**src/rtl/mul_error_accum.sv**
```systemverilog
// mul_error_accum
// Error statistics collector for a 4x4 approximate multiplier. Each accepted
// sample (a, b, result) is compared against the exact product; the block
// accumulates sample count, error count, max/sum of error distance and,
// optionally, the sum of relative errors in unsigned Q8.8.
//
// Optional feature macro: MUL_ERR_REL_EN
//   defined   -> DIV state with a bit-serial restoring divider computing
//                floor(ed*256/exact), accumulated into sum_rel.
//   undefined -> no divider, every sample goes straight to ACC, sum_rel = 0.
//
// All counters and sums saturate at all-ones. clr clears synchronously and
// wins over an accept; rst_n clears asynchronously.

module mul_error_accum #(
  parameter int SUM_W = 24
) (
  input  logic             clk,
  input  logic             rst_n,
  input  logic             clr,
  input  logic             in_valid,
  output logic             in_ready,
  input  logic [3:0]       a,
  input  logic [3:0]       b,
  input  logic [7:0]       result,
  output logic             busy,
  output logic [8:0]       sample_cnt,
  output logic [8:0]       err_cnt,
  output logic [7:0]       max_ed,
  output logic [15:0]      sum_ed,
  output logic [SUM_W-1:0] sum_rel
);

`ifdef MUL_ERR_REL_EN
  typedef enum logic [1:0] {
    IDLE = 2'd0,
    DIV  = 2'd1,
    ACC  = 2'd2
  } state_t;
`else
  typedef enum logic [1:0] {
    IDLE = 2'd0,
    ACC  = 2'd2
  } state_t;
`endif

  state_t      state_reg;
  logic [7:0]  ed_reg;
  logic [8:0]  sample_cnt_reg;
  logic [8:0]  err_cnt_reg;
  logic [7:0]  max_ed_reg;
  logic [15:0] sum_ed_reg;

  logic [7:0]  exact_calc;
  logic [7:0]  ed_calc;
  logic        accept;

  logic [8:0]  sample_cnt_next;
  logic [8:0]  err_cnt_next;
  logic [7:0]  max_ed_next;
  logic [16:0] sum_ed_wide;
  logic [15:0] sum_ed_next;

`ifdef MUL_ERR_REL_EN
  // Divider state: quot_reg starts as the dividend {ed, 8'h00} and has
  // quotient bits shifted in from the right, one per DIV cycle.
  logic [7:0]       exact_reg;
  logic [15:0]      quot_reg;
  logic [7:0]       rem_reg;
  logic [3:0]       div_cnt_reg;
  logic [SUM_W-1:0] sum_rel_reg;

  logic [8:0]       rem_shift;
  logic [7:0]       rem_sub;
  logic             div_ge;
  logic [7:0]       rem_next;
  logic [SUM_W:0]   sum_rel_wide;
  logic [SUM_W-1:0] sum_rel_next;
`endif

  // Exact product and absolute error distance of the offered sample.
  always_comb begin
    exact_calc = {4'd0, a} * {4'd0, b};
    if (result >= exact_calc) begin
      ed_calc = result - exact_calc;
    end else begin
      ed_calc = exact_calc - result;
    end
  end

  // rst_n gates in_ready so it reads 0 for the whole reset interval.
  assign in_ready = (state_reg == IDLE) && !clr && rst_n;
  assign accept   = in_valid && in_ready;
  assign busy     = (state_reg != IDLE);

  // Saturating next values for the accumulators, consumed in ACC.
  always_comb begin
    sample_cnt_next = (&sample_cnt_reg) ? sample_cnt_reg : sample_cnt_reg + 9'd1;
    if ((ed_reg != 8'd0) && !(&err_cnt_reg)) begin
      err_cnt_next = err_cnt_reg + 9'd1;
    end else begin
      err_cnt_next = err_cnt_reg;
    end
    sum_ed_wide = {1'b0, sum_ed_reg} + {9'd0, ed_reg};
    sum_ed_next = sum_ed_wide[16] ? 16'hFFFF : sum_ed_wide[15:0];
    max_ed_next = (ed_reg > max_ed_reg) ? ed_reg : max_ed_reg;
  end

`ifdef MUL_ERR_REL_EN
  // One restoring-division step plus saturating relative-error sum.
  always_comb begin
    rem_shift = {rem_reg, quot_reg[15]};
    div_ge    = (rem_shift >= {1'b0, exact_reg});
    // The true difference is below exact (<= 255), so 8 bits suffice.
    rem_sub   = rem_shift[7:0] - exact_reg;
    rem_next  = div_ge ? rem_sub : rem_shift[7:0];
    sum_rel_wide = {1'b0, sum_rel_reg} + {{(SUM_W-15){1'b0}}, quot_reg};
    sum_rel_next = sum_rel_wide[SUM_W] ? {SUM_W{1'b1}} : sum_rel_wide[SUM_W-1:0];
  end

  assign sum_rel = sum_rel_reg;
`else
  assign sum_rel = '0;
`endif

  assign sample_cnt = sample_cnt_reg;
  assign err_cnt    = err_cnt_reg;
  assign max_ed     = max_ed_reg;
  assign sum_ed     = sum_ed_reg;

  // Control FSM and accumulators; clr aborts any sample and zeroes everything.
  always_ff @(posedge clk or negedge rst_n) begin
    if (!rst_n) begin
      state_reg      <= IDLE;
      ed_reg         <= 8'd0;
      sample_cnt_reg <= 9'd0;
      err_cnt_reg    <= 9'd0;
      max_ed_reg     <= 8'd0;
      sum_ed_reg     <= 16'd0;
`ifdef MUL_ERR_REL_EN
      exact_reg      <= 8'd0;
      quot_reg       <= 16'd0;
      rem_reg        <= 8'd0;
      div_cnt_reg    <= 4'd0;
      sum_rel_reg    <= '0;
`endif
    end else if (clr) begin
      state_reg      <= IDLE;
      ed_reg         <= 8'd0;
      sample_cnt_reg <= 9'd0;
      err_cnt_reg    <= 9'd0;
      max_ed_reg     <= 8'd0;
      sum_ed_reg     <= 16'd0;
`ifdef MUL_ERR_REL_EN
      exact_reg      <= 8'd0;
      quot_reg       <= 16'd0;
      rem_reg        <= 8'd0;
      div_cnt_reg    <= 4'd0;
      sum_rel_reg    <= '0;
`endif
    end else begin
      case (state_reg)
        IDLE: begin
          if (accept) begin
            ed_reg <= ed_calc;
`ifdef MUL_ERR_REL_EN
            // Only a nonzero error against a nonzero product needs dividing.
            if ((exact_calc != 8'd0) && (ed_calc != 8'd0)) begin
              exact_reg   <= exact_calc;
              quot_reg    <= {ed_calc, 8'h00};
              rem_reg     <= 8'd0;
              div_cnt_reg <= 4'd0;
              state_reg   <= DIV;
            end else begin
              quot_reg    <= 16'd0;
              state_reg   <= ACC;
            end
`else
            state_reg <= ACC;
`endif
          end
        end
`ifdef MUL_ERR_REL_EN
        DIV: begin
          quot_reg    <= {quot_reg[14:0], div_ge};
          rem_reg     <= rem_next;
          div_cnt_reg <= div_cnt_reg + 4'd1;
          if (div_cnt_reg == 4'd15) begin
            state_reg <= ACC;
          end
        end
`endif
        ACC: begin
          sample_cnt_reg <= sample_cnt_next;
          err_cnt_reg    <= err_cnt_next;
          max_ed_reg     <= max_ed_next;
          sum_ed_reg     <= sum_ed_next;
`ifdef MUL_ERR_REL_EN
          sum_rel_reg    <= sum_rel_next;
`endif
          state_reg      <= IDLE;
        end
        default: begin
          state_reg <= IDLE;
        end
      endcase
    end
  end

endmodule

```
**config.mk**
```make
export PLATFORM = asap7
export DESIGN_NAME = mul_error_accum
export DESIGN_NICKNAME = d
export VERILOG_FILES = /design/src/rtl/mul_error_accum.sv
export SDC_FILE = /design/constraint.sdc
export NUM_CORES = 1
export LEC_CHECK = 0
export BUFFER_PORTS_ARGS = -buffer_cell BUFx3_ASAP7_75t_R
export CAP_MARGIN = 20
export CORE_MARGIN = 1
export CORE_UTILIZATION = 35
export CORNER = TC
export CTS_BUF_LIST = BUFx8_ASAP7_75t_R
export CTS_CLUSTER_DIAMETER = 20
export DETAILED_ROUTE_END_ITERATION = 10
export PLACE_DENSITY_LB_ADDON = 0.25
export SETUP_SLACK_MARGIN = 40.0
export SYNTH_ARGS = -nofsm -noshare
export SYNTH_HDL_FRONTEND = slang
export SYNTH_SLANG_ARGS = --single-unit
export TNS_END_PERCENT = 30
```
**constraint.sdc**
```tcl
# times in ps, capacitances in fF
create_clock -name clk -period 710 [get_ports clk]
set_clock_uncertainty 10 [all_clocks]
set_input_delay 142 -clock clk [delete_from_list [all_inputs] [get_ports clk]]
set_output_delay 142 -clock clk [all_outputs]
set_load 0.5 [all_outputs]
```
==> metrics.yaml, run 1 <==
critical_path:
  critPathKind: "reg -> reg"
  slowest_delay_ps: 71
  cp_max_fo: 9
  crit_chain: "NOR2x1, INVx2, FAx1, FAx1, MAJx2, MAJx2, MAJx2, MAJx2, FAx1, INVx1, OR3x1, OR2x2, OR3x1, OR2x2, OR3x1, BUFx6f, AO21x1, AO221x1, INVx1"
  setup.worst_path.end_class: "flop"
  required_ps: 733
  path_common_cell: "MAJx2"
  start_kind: "flop"
  crit_arrival_ps: 675
  cpMaxStageDelayCell: "DFFASRHQNx1"
cells_and_area:
  synthToLayoutAreaGrowth_pct: 17.3
  mostFrequentLayoutCell: "INVx1"
  fin_nets: 659
  antenna_cells: 0
  drive_gt1_share_pct: 34.7
  largest_reg_flops: 16
  final_cell_mix: "INVx1, BUFx3, DFFASRHQNx1, TIEHIx1, NAND2x1"
  final_util_pct: 42.2
routing:
  ant_nets: 0
  drt-total-wl_mm: 1.28
  wl_m4_um: 86
  remaining_drc_errors: 0
  drt_iter0_drc: 78
  wl_m3_um: 667
  top_layer: "M5"
  wl_m2_um: 484
  drt-wirelength-per-cell_um: 1.75
  vias: 4654
  vias_per_cell: 6.38
  drt_pass1_iterations: 4
die:
  die_w_um: 15.5
  coreArea_um2: 178
  die_h_um: 15.5
  dieArea_um2: 241
  start_util_pct: 36.0
  rows: 49
  ios: 88
grt:
  grt_max_degree: 53
  grt-ovfl-total: 0
  grt_pass1_vias: 4427
  grt_usage_pct: 6.41
  grt_pass1_wl_mm: 2.07
timing:
  tightest_slew_ps: 198
  setup_tns_ps: 0
  rsz0062_at_grt: "false"
  fmax_mhz: 1540
  drv_slew: 0
  setup_viol: 0
  finalHoldViolCount: 0
  fin_crit_sh_pct: 91.7
  slew_headroom_pct: 38.2
  hold_slack_ps: 56.1
  period_needed_ps: 651
clocking:
  clock-sinks: 51
  clk_pin_slew_ps: 18
  cts_buffer_depth: 2
  cts_buffers: 5
  clock-root-buffer: "BUFx8"
  cts_tree: "done"
  ctsHtreeMaxLevel: 2
  clk_latency_ps: 50
  cts_hold_buf: 0
logic_synthesis:
  synthDistinctLibCells: 43
  synth_area_leader_cell: "DFFASRHQNx1"
  synthesis.area_um2: 64.0
  yosys_warnings: 1
  async_flop_share_pct: 100
  avgSynthCellArea_um2: 0.125
  ys_ff_latch: 51
  synthCells: 512
  synth_top_cell_area_share_pct: 30.2
  synth_seq_area_share_pct: 30.2
  yosys-top-cells-area: "DFFASRHQNx1, INVx1, MAJx2"
  synthFlopType: "DFFASRHQNx1"
pwr:
  switchingPower_mw: 0.0860
  p_leak_nw: 59.0
  switching_share_pct: 39.1
  internal_power_mw: 0.134
  power_frac_comb_pct: 47.5
  seq_power_share_pct: 28.1
  vdd_ir_drop_max_mv: 0.937
  power_density_mw_per_mm2: 2930
  clkPwrFrac_pct: 24.4
hold_path:
  min_path_type: "reg -> reg"
place:
  dp_hpwl_mm: 1.01
  io_buffers: 63
  gp_congestion: 0.530
job:
  max-cap-violations: 0
outcome:
  status: "completed"
cell families after synthesis:
group / count (synthesis) / synth area share [%]
AOI/OAI and AO/OA: 92 / 18.6
xor gates and xnor gates: 27 / 6.91
adders and majority gates: 38 / 8.82
buffers and inverters: 141 / 12.4
DFF: 51 / 30.2
other: 2 / 0.137
and+or+nand+nor: 161 / 22.9
layout make-up:
type	count	area [µm²]
clock buffer	5	0.875
tap	98	2.86
multi-input combinational	318	36.8
inverter	94	4.14
timing repair buffer	85	7.55
clock inverter	3	0.190
tie	75	3.28
fill	934	103
sequential	51	19.3
synthesized netlist by cell type (all sizes together), types with 5 or more instances:
cell       instances
OA21              15
AND3              28
NOR2              26
MAJ               29
AOI211             6
OA211             17
OAI21             11
OR2               10
AO221             12
OR4                5
AND2              22
NAND2             31
XNOR2             20
AO21              12
AND4               6
XOR2               7
BUF               47
INV               94
OR3               29
DFFASRHQN         51
FA                 9
AO211              5
worst max-delay path, delay by kind of cell (launching register included):
| kind | cells | cell delay [ps] |
|---|---|---|
| fa+ha+maj | 7 | 232 |
| simple gates | 6 | 195 |
| flops | 1 | 71 |
| buf+inv | 4 | 70 |
| compound gates | 2 | 54 |
power by group through the flow:
stage	Sequential, mW	Combinational [mW]	Clock, mW
2_1_floorplan	0.0617	0.0897	0
3_3_place_gp	0.0632	0.104	0
3_5_place_dp	0.0632	0.105	0
5_1_grt	0.0622	0.110	0.0570
6_report	0.0618	0.104	0.0537
4_1_cts	0.0618	0.105	0.0553
path summary, 6_finish.rpt:
kind / from / endpoint / slack, ps / cells after the start
worst max-delay path: sum_ed[0]$_DFFE_PN0P_ / sum_ed[5]$_DFFE_PN0P_ / 59 / 19
worst min-delay path: sum_ed[2]$_DFFE_PN0P_ / sum_ed[2]$_DFFE_PN0P_ / 56 / 1
min in group asynchronous: rst_n / sample_cnt[0]$_DFFE_PN0P_ / 105 / 1
max in group asynchronous: rst_n / sum_ed[6]$_DFFE_PN0P_ / 549 / 1
worst min register to register: sum_ed[2]$_DFFE_PN0P_ / sum_ed[2]$_DFFE_PN0P_ / 56 / 1
worst max register to register: sum_ed[0]$_DFFE_PN0P_ / sum_ed[5]$_DFFE_PN0P_ / 59 / 19
routing by layer:
metal	up-vias	track usage [%]
M1	1811	-
M2	2554	13.7
M3	233	14.0
M4	56	1.64
M5	0	1.54
M6	0	0
M7	-	0
per-stage QoR:
stage,area (µm²),power (mW),worst slack [ps],std cells
after global placement,73.4,0.167,23.6,716
final,75.0,0.220,58.6,729
after CTS,74.4,0.222,61.1,724
after floorplan,67.8,0.151,-22.8,585
after detailed placement,73.4,0.168,10.0,716
after global routing,75.0,0.229,38.6,729
repair_timing:
action | in CTS | in global routing
setup endpoints to repair | 0 | 3
resized for setup | 0 | 3
setup buffers | 0 | 5
endpoints found under the hold margin | 0 | 0
Note: power is estimated with default switching activity, not from simulation.
==> run 2: changes to the inputs <==
==> constraint.sdc (replaced) <==
# times in ps, capacitances in fF
create_clock -name clk -period 826 [get_ports clk]
set_clock_uncertainty 10 [all_clocks]
set_input_delay 165.2 -clock clk [delete_from_list [all_inputs] [get_ports clk]]
set_output_delay 165.2 -clock clk [all_outputs]
set_load 0.5 [all_outputs]
==> run 2 against run 1 <==
Net effect:
- sequential power down 14%
- power fell by 15%
- utilization decreased by 0.85 points
- critical path depth decreased by 2
- cell count down 2.2%
- global-route usage increased by 0.093 points
- worst setup slack improved by 20 ps
- largest cell class unchanged
- largest power group unchanged
- highest routed layer unchanged
==> metrics.yaml, run 2 (same netlist as run 1, synthesis figures left out) <==
timing:
  fmax_mhz: 1340
  finalHoldViolCount: 0  # unchanged
  setup_viol: 0  # unchanged
  tightest_slew_ps: 177  # -20.6 ps
  rsz0062_at_grt: "false"
  period_needed_ps: 747
  slew_headroom_pct: 44.6  # +6.4 points
  setup_tns_ps: 0  # unchanged
  drv_slew: 0  # unchanged
  fin_crit_sh_pct: 90.4
  setup_slack_ps: 78.9  # +20.3 ps
routing:
  wl_m3_um: 679  # +1.8%
  wl_m2_um: 483  # -0.21%
  remaining_drc_errors: 0  # unchanged
  drt-wirelength-per-cell_um: 1.82  # +3.7%
  vias_per_cell: 6.34  # -0.74%
  wl_m4_um: 88  # +2.3%
  drt_iter0_drc: 105  # +35%
  drt_pass1_iterations: 3  # -1
  drt-total-wl_mm: 1.30  # +1.4%
  vias: 4518  # -2.9%
  ant_nets: 0  # unchanged
cells_and_area:
  multi_input_area_um2: 36.6  # -0.48%
  largest_reg_flops: 16  # unchanged
  area.sequential_um2: 19.3  # unchanged
  antenna_cells: 0  # unchanged
  stdcell_area_um2: 73.5  # -2.0%
  drive_gt1_share_pct: 33.0  # -1.7 points
  n_fill_cell: 946  # +1.3%
  mostFrequentLayoutCell: "INVx1"
  synthToLayoutAreaGrowth_pct: 14.9
  final_cell_mix: "INVx1, BUFx3, DFFASRHQNx1, TIEHIx1, NAND2x1"
  fin_nets: 644  # -2.3%
  final_cells: 713  # -2.2%
critical_path:
  crit_family: "compound AO/OA/AOI/OAI gates"
  slowest_delay_ps: 111  # +40 ps
  cp_max_fo: 10  # +1
  crit_chain: "BUFx3, AND2x2, XNOR2x2, XNOR2x2, FAx1, INVx1, FAx1, NOR2x1, AND5x1, AOI221x1, OA211x2, XOR2x2, AOI211x1, BUFx6f, OR3x1, OA211x2, AO211x2"
  start_kind: "input pin"
  required_ps: 860  # +126 ps
  setup.worst_path.end_class: "flop"
  critPathBufInv: 3  # -1
  crit_arrival_ps: 781  # +106 ps
  cpMaxStageDelayCell: "FAx1"
  critPathKind: "in -> reg"
clocking:
  cts_buffer_depth: 2  # unchanged
  clock-sinks: 51  # unchanged
  cts_buffers: 5  # unchanged
  clock-root-buffer: "BUFx8"
  ctsHtreeMaxLevel: 2  # unchanged
  clk_pin_slew_ps: 17  # about the same
  cts_tree: "done"
  clk_latency_ps: 49  # about the same
place:
  postPlaceCellArea_um2: 72.2  # -1.5%
  gp_congestion: 0.543  # +2.5%
  dp_hpwl_mm: 1.02  # +0.68%
  io_buffers: 63  # unchanged
  place_ws_ps: -7.57  # -17.6 ps
  dp_cells: 705  # -1.5%
job:
  max-cap-violations: 0  # unchanged
pwr:
  seq_power_share_pct: 28.2  # about the same
  switchingPower_mw: 0.0718  # -16%
  vdd_ir_drop_max_mv: 1.26  # +34%
  finalPower_mw: 0.188  # -15%
  power_density_mw_per_mm2: 2560  # -13%
  p_leak_nw: 56.3  # -4.6%
  clkPwrFrac_pct: 25.5  # +1.1 points
  switching_share_pct: 38.2  # -0.86 points
  power_frac_comb_pct: 46.3  # -1.2 points
  internal_power_mw: 0.116  # -13%
die:
  coreArea_um2: 178  # unchanged
  ios: 88  # unchanged
  dieArea_um2: 241  # unchanged
  die_h_um: 15.5  # unchanged
  start_util_pct: 36.0  # unchanged
  die_w_um: 15.5  # unchanged
  rows: 49  # unchanged
hold_path:
  min_path_type: "reg -> reg"
grt:
  grt-ovfl-total: 0  # unchanged
  grt_max_degree: 53  # unchanged
  grt_usage_pct: 6.50  # +0.093 points
  grt_pass1_vias: 4399  # -0.63%
  grt_pass1_wl_mm: 2.10  # +1.5%
outcome:
  status: "completed"
run 2: changes by cell type in the layout (fill, tap and decap cells not counted), sizes merged:
cell  change
BUF      -14
INV       -2
run 2: final cells by class:
| class | instances | area share (%) |
|---|---|---|
| multi-input combinational | 318 | 49.8 |
| clock inverter | 1 | 0.0793 |
| inverter | 94 | 5.61 |
| clock buffer | 6 | 1.43 |
| tie | 75 | 4.46 |
| sequential | 51 | 26.3 |
| tap | 98 | 3.89 |
| timing repair buffer | 70 | 8.41 |
run 2: through the flow:
| stage | hold slack, ps | utilization [%] |
|---|---|---|
| after CTS | 55.3 | 41.2 |
| after global placement | 55.2 | 40.6 |
| after floorplan | 52.3 | - |
| after global routing | 59.1 | 41.3 |
| after detailed placement | 54.5 | 40.6 |
| final | 55.5 | 41.3 |
run 2: path summary, 6_finish.rpt:
| path | start | to | slack, ps | cells after the start |
|---|---|---|---|---|
| worst max-delay path | b[3] | ed_reg[5]$_DFFE_PN0P_ | 79 | 17 |
| worst min-delay path | sum_ed[2]$_DFFE_PN0P_ | sum_ed[2]$_DFFE_PN0P_ | 55 | 1 |
| worst max register to register | ed_reg[0]$_DFFE_PN0P_ | sum_ed[8]$_DFFE_PN0P_ | 125 | 19 |
| worst min register to register | sum_ed[2]$_DFFE_PN0P_ | sum_ed[2]$_DFFE_PN0P_ | 55 | 1 |
| max in group asynchronous | rst_n | sum_ed[4]$_DFFE_PN0P_ | 636 | 1 |
| min in group asynchronous | rst_n | sample_cnt[2]$_DFFE_PN0P_ | 121 | 1 |
run 2: timing repair:
| action | in CTS | in global routing |
|---|---|---|
| resized for setup | 0 | 0 |
| hold buffers | 0 | 0 |
| setup endpoints to repair | 0 | 6 |
| setup buffers | 0 | 1 |
run 2: worst register-to-register path: stages, from the launching register on:
cell,delay (ps)
DFFASRHQNx1,81
NOR2x1,22
INVx1,15
FAx1,32
FAx1,42
MAJx2,39
MAJx2,31
MAJx2,30
MAJx2,30
FAx1,28
INVx1,23
OR3x1,38
OR2x2,33
OR3x1,34
OR2x2,31
OR3x1,59
AND2x2,46
AND3x1,23
OR3x1,29
INVx1,9
run 2: power groups by stage:
stage / registers [mW] / clock network, mW / logic, mW
2_1_floorplan: 0.0531 / 0 / 0.0763
3_3_place_gp: 0.0541 / 0 / 0.0860
3_5_place_dp: 0.0541 / 0 / 0.0866
4_1_cts: 0.0530 / 0.0494 / 0.0868
5_1_grt: 0.0533 / 0.0512 / 0.0915
6_report: 0.0529 / 0.0479 / 0.0871
run 2: routing by layer:
layer / share of wire, % / vias up / global-route usage (%)
M7: 0 / - / 0
M6: 0 / 0 / 0
M5: 3.4 / 0 / 1.74
M4: 6.8 / 49 / 1.75
M3: 52 / 205 / 13.9
M2: 37 / 2485 / 14.0
M1: - / 1779 / -
==> run 3: changes to the inputs <==
--- a/config.mk
+++ b/config.mk
@@ -5,10 +5,11 @@
 export SDC_FILE = /design/constraint.sdc
 export NUM_CORES = 1
 export LEC_CHECK = 0
+export ABC_AREA = 1
 export BUFFER_PORTS_ARGS = -buffer_cell BUFx3_ASAP7_75t_R
 export CAP_MARGIN = 20
 export CORE_MARGIN = 1
-export CORE_UTILIZATION = 35
+export CORE_UTILIZATION = 64
 export CORNER = TC
 export CTS_BUF_LIST = BUFx8_ASAP7_75t_R
 export CTS_CLUSTER_DIAMETER = 20
==> run 3 against run 2 <==
Net effect:
- area after synthesis increased by 7.9%
- die area decreased by 36%
- sequential share of layout area decreased by 1.4 points
- clock-buffer cell count decreased by 1
- global-route usage increased by 3.5 points
- non-clock buffer count decreased by 6
- final area increased by 5.7%
- critical path type unchanged
==> metrics.yaml, run 3 <==
outcome:
  status: "completed"
die:
  dieArea_um2: 153  # -36%
  ios: 88  # unchanged
  die_h_um: 12.4  # -20%
  coreArea_um2: 106  # -41%
  rows: 38  # -22%
  die_w_um: 12.4  # -20%
  start_util_pct: 65.2  # +29 points
clocking:
  clock-root-buffer: "BUFx8"
  clk_pin_slew_ps: 18  # about the same
  cts_hold_buf: 0  # unchanged
  cts_resized: 0  # unchanged
  cts_buffer_depth: 2  # unchanged
  cts_setup_buffers: 0  # unchanged
  clk_latency_ps: 50  # about the same
  ctsHtreeMaxLevel: 2  # unchanged
  clock-sinks: 51  # unchanged
  cts_buffers: 5  # unchanged
  cts_tree: "done"
cells_and_area:
  n_fill_cell: 588  # -38%
  final_cell_mix: "INVx1, BUFx3, NAND2x1"
  stdcell_area_um2: 77.7  # +5.7%
  fin_nets: 699  # +8.5%
  mostFrequentLayoutCell: "INVx1"
  drive_gt1_share_pct: 24.0  # -9.0 points
  final_cells: 747  # +4.8%
  synthToLayoutAreaGrowth_pct: 12.6
  largest_reg_flops: 16  # unchanged
  final_util_pct: 73.4  # +32 points
  antenna_cells: 0  # unchanged
timing:
  setup_tns_ps: 0  # unchanged
  slew_headroom_pct: 44.8  # +0.16 points
  finalHoldViolCount: 0  # unchanged
  setup_slack_ps: 110  # +31.4 ps
  period_needed_ps: 716  # -31.4 ps
  fmax_mhz: 1400  # +4.4%
  tightest_slew_ps: 177  # -0.527 ps
  setup_viol: 0  # unchanged
  drv_slew: 0  # unchanged
  hold_slack_ps: 48.2  # -7.32 ps
  fin_crit_sh_pct: 86.6  # -3.8 points
  rsz0062_at_grt: "false"
critical_path:
  r2r_slack_ps: 226  # +101 ps
  r2r_end: "sum_ed[10]$_DFFE_PN0P_"
  crit_arrival_ps: 734  # -47 ps
  cp_max_fo: 8  # -2
  start_kind: "input pin"
  crit_path_start: "b[2]"
  critPathKind: "in -> reg"
  required_ps: 844  # -15 ps
  setup.worst_path.end_class: "flop"
  ff2ff_path_depth: 17  # -2
  reg2reg_from: "ed_reg[0]$_DFFE_PN0P_"
logic_synthesis:
  synth_common_cells: "INVx1, NAND2x1, DFFASRHQNx1"
  synthesis.area_um2: 69.0  # +7.9%
  synth_area_leader_cell: "DFFASRHQNx1"
  synthDistinctLibCells: 42  # -2.3%
  synthCells: 561  # +9.6%
  yosys.area_share.simple_pct: 24.7  # +1.7 points
  synth-adder-area-share_pct: 3.06  # -5.8 points
  synth_comb_area_leader: "compound AO/OA/AOI/OAI gates"
  ys_ff_latch: 51  # unchanged
  synth_top_cell_area_share_pct: 28.0  # -2.2 points
  yosys-top-cells-area: "DFFASRHQNx1, NAND2x1, OAI21x1"
  synth_seq_area_share_pct: 28.0  # -2.2 points
  yosysMostFrequentCell: "INVx1"
  synthFlopType: "DFFASRHQNx1"
  async_flop_share_pct: 100  # unchanged
  synthXorXnorAreaFrac_pct: 6.06  # -0.84 points
  avgSynthCellArea_um2: 0.123  # -1.5%
  yosys_warnings: 1  # unchanged
  synth_compound_area_share_pct: 26.6  # +8.0 points
pwr:
  p_leak_nw: 59.0  # +4.7%
  vdd_ir_drop_max_mv: 1.49  # +18%
  power_density_mw_per_mm2: 2330  # -9.0%
  finalPower_mw: 0.181  # -3.8%
routing:
  remaining_drc_errors: 0  # unchanged
  drt-total-wl_mm: 1.23  # -5.5%
  drt_iter0_drc: 65  # -38%
  drt-wirelength-per-cell_um: 1.64  # -9.8%
  vias: 4912  # +8.7%
  ant_nets: 0  # unchanged
  drt_pass1_iterations: 4  # +1
  vias_per_cell: 6.58  # +3.8%
job:
  max-cap-violations: 0  # unchanged
hold_path:
  min_path_type: "reg -> reg"
  holdPathStages: 1  # unchanged
  min_from: "sum_ed[9]$_DFFE_PN0P_"
  worstHoldEndpoint: "sum_ed[9]$_DFFE_PN0P_"
place:
  io_buffers: 63  # unchanged
  dp_cells: 739  # +4.8%
  dp_hpwl_mm: 1.04  # +1.6%
  postPlaceCellArea_um2: 76.7  # +6.1%
  place_ws_ps: 53.6  # +61.1 ps
  gp_congestion: 0.583  # +7.3%
grt:
  grt_pass1_wl_mm: 2.05  # -2.1%
  grt_usage_pct: 10.0  # +3.5 points
  grt_max_degree: 54  # +1.9%
  grt-ovfl-total: 0  # unchanged
  grt_pass1_vias: 4789  # +8.9%
[run 3: cell types whose count changed in the layout (fill, tap and decap cells not counted), sizes merged, moves of 10 or more]
cell   previous run  this run
NAND2            31        60
OAI22             0        12
OA211            17         3
MAJ              29         2
OR3              29         8
AO21             12        24
OAI21            11        38
NOR2             26        54
AO22              2        16
XNOR2            20        10
AO221            12         2
AOI21             2        36
[run 3: worst max-delay path by stage]
| stage | depth (start not counted) | end | slack, ps |
|---|---|---|---|
| 2_1_floorplan | 19 | ed_reg[4]$_DFFE_PN0P_ | 157 |
| 3_3_place_gp | 19 | ed_reg[3]$_DFFE_PN0P_ | 63 |
| 3_5_place_dp | 19 | ed_reg[3]$_DFFE_PN0P_ | 54 |
| 4_1_cts | 19 | ed_reg[3]$_DFFE_PN0P_ | 108 |
| 5_1_grt | 19 | ed_reg[3]$_DFFE_PN0P_ | 82 |
| 6_report | 19 | ed_reg[3]$_DFFE_PN0P_ | 110 |
[run 3: cells by family after synthesis]
kind of cell,Yosys count
adder cells (fa/ha/maj),11
XOR/XNOR,26
buffers and inverters,136
flip-flops,51
AO/OA/AOI/OAI,158
AND/OR/NAND/NOR,177
other,2
[run 3: per-layer routing]
metal  GRT usage (%)  wire length [µm]  vias to the layer above
M1                 -                 -                     1924
M2              20.2               384                     2642
M3              22.7               673                      273
M4              1.89                96                       73
M5              3.62                71                        0
M6                 0                 0                        0
M7                 0                 0                        -
[run 3: cell type report]
class / count / area, µm² / share of cell area (%)
multi-input combinational: 372 / 41.7 / 53.6
clock inverter: 3 / 0.175 / 0.225
timing repair buffer: 64 / 5.60 / 7.20
inverter: 101 / 4.55 / 5.85
tie: 75 / 3.28 / 4.22
tap: 76 / 2.22 / 2.85
clock buffer: 5 / 0.875 / 1.13
sequential: 51 / 19.3 / 24.9
[run 3: worst max-delay path: stages]
cell and delay [ps]:
BUFx3 26, NAND2x2 21, INVx1 15, AO21x1 25, XOR2x2 30, FAx1 90
INVx1 29, FAx1 64, NOR2x1 34, NOR2x1 30, INVx1 24, NOR3x1 21
AOI21x1 20, OAI21x1 13, OAI21x1 19, OAI21x1 31, BUFx3 36, AO21x1 25
OAI22x1 12
[run 3: power by group]
part / switching, mW / internal (mW)
sequential: 0.00352 / 0.0439
clock: 0.0237 / 0.0216
combinational: 0.0511 / 0.0369
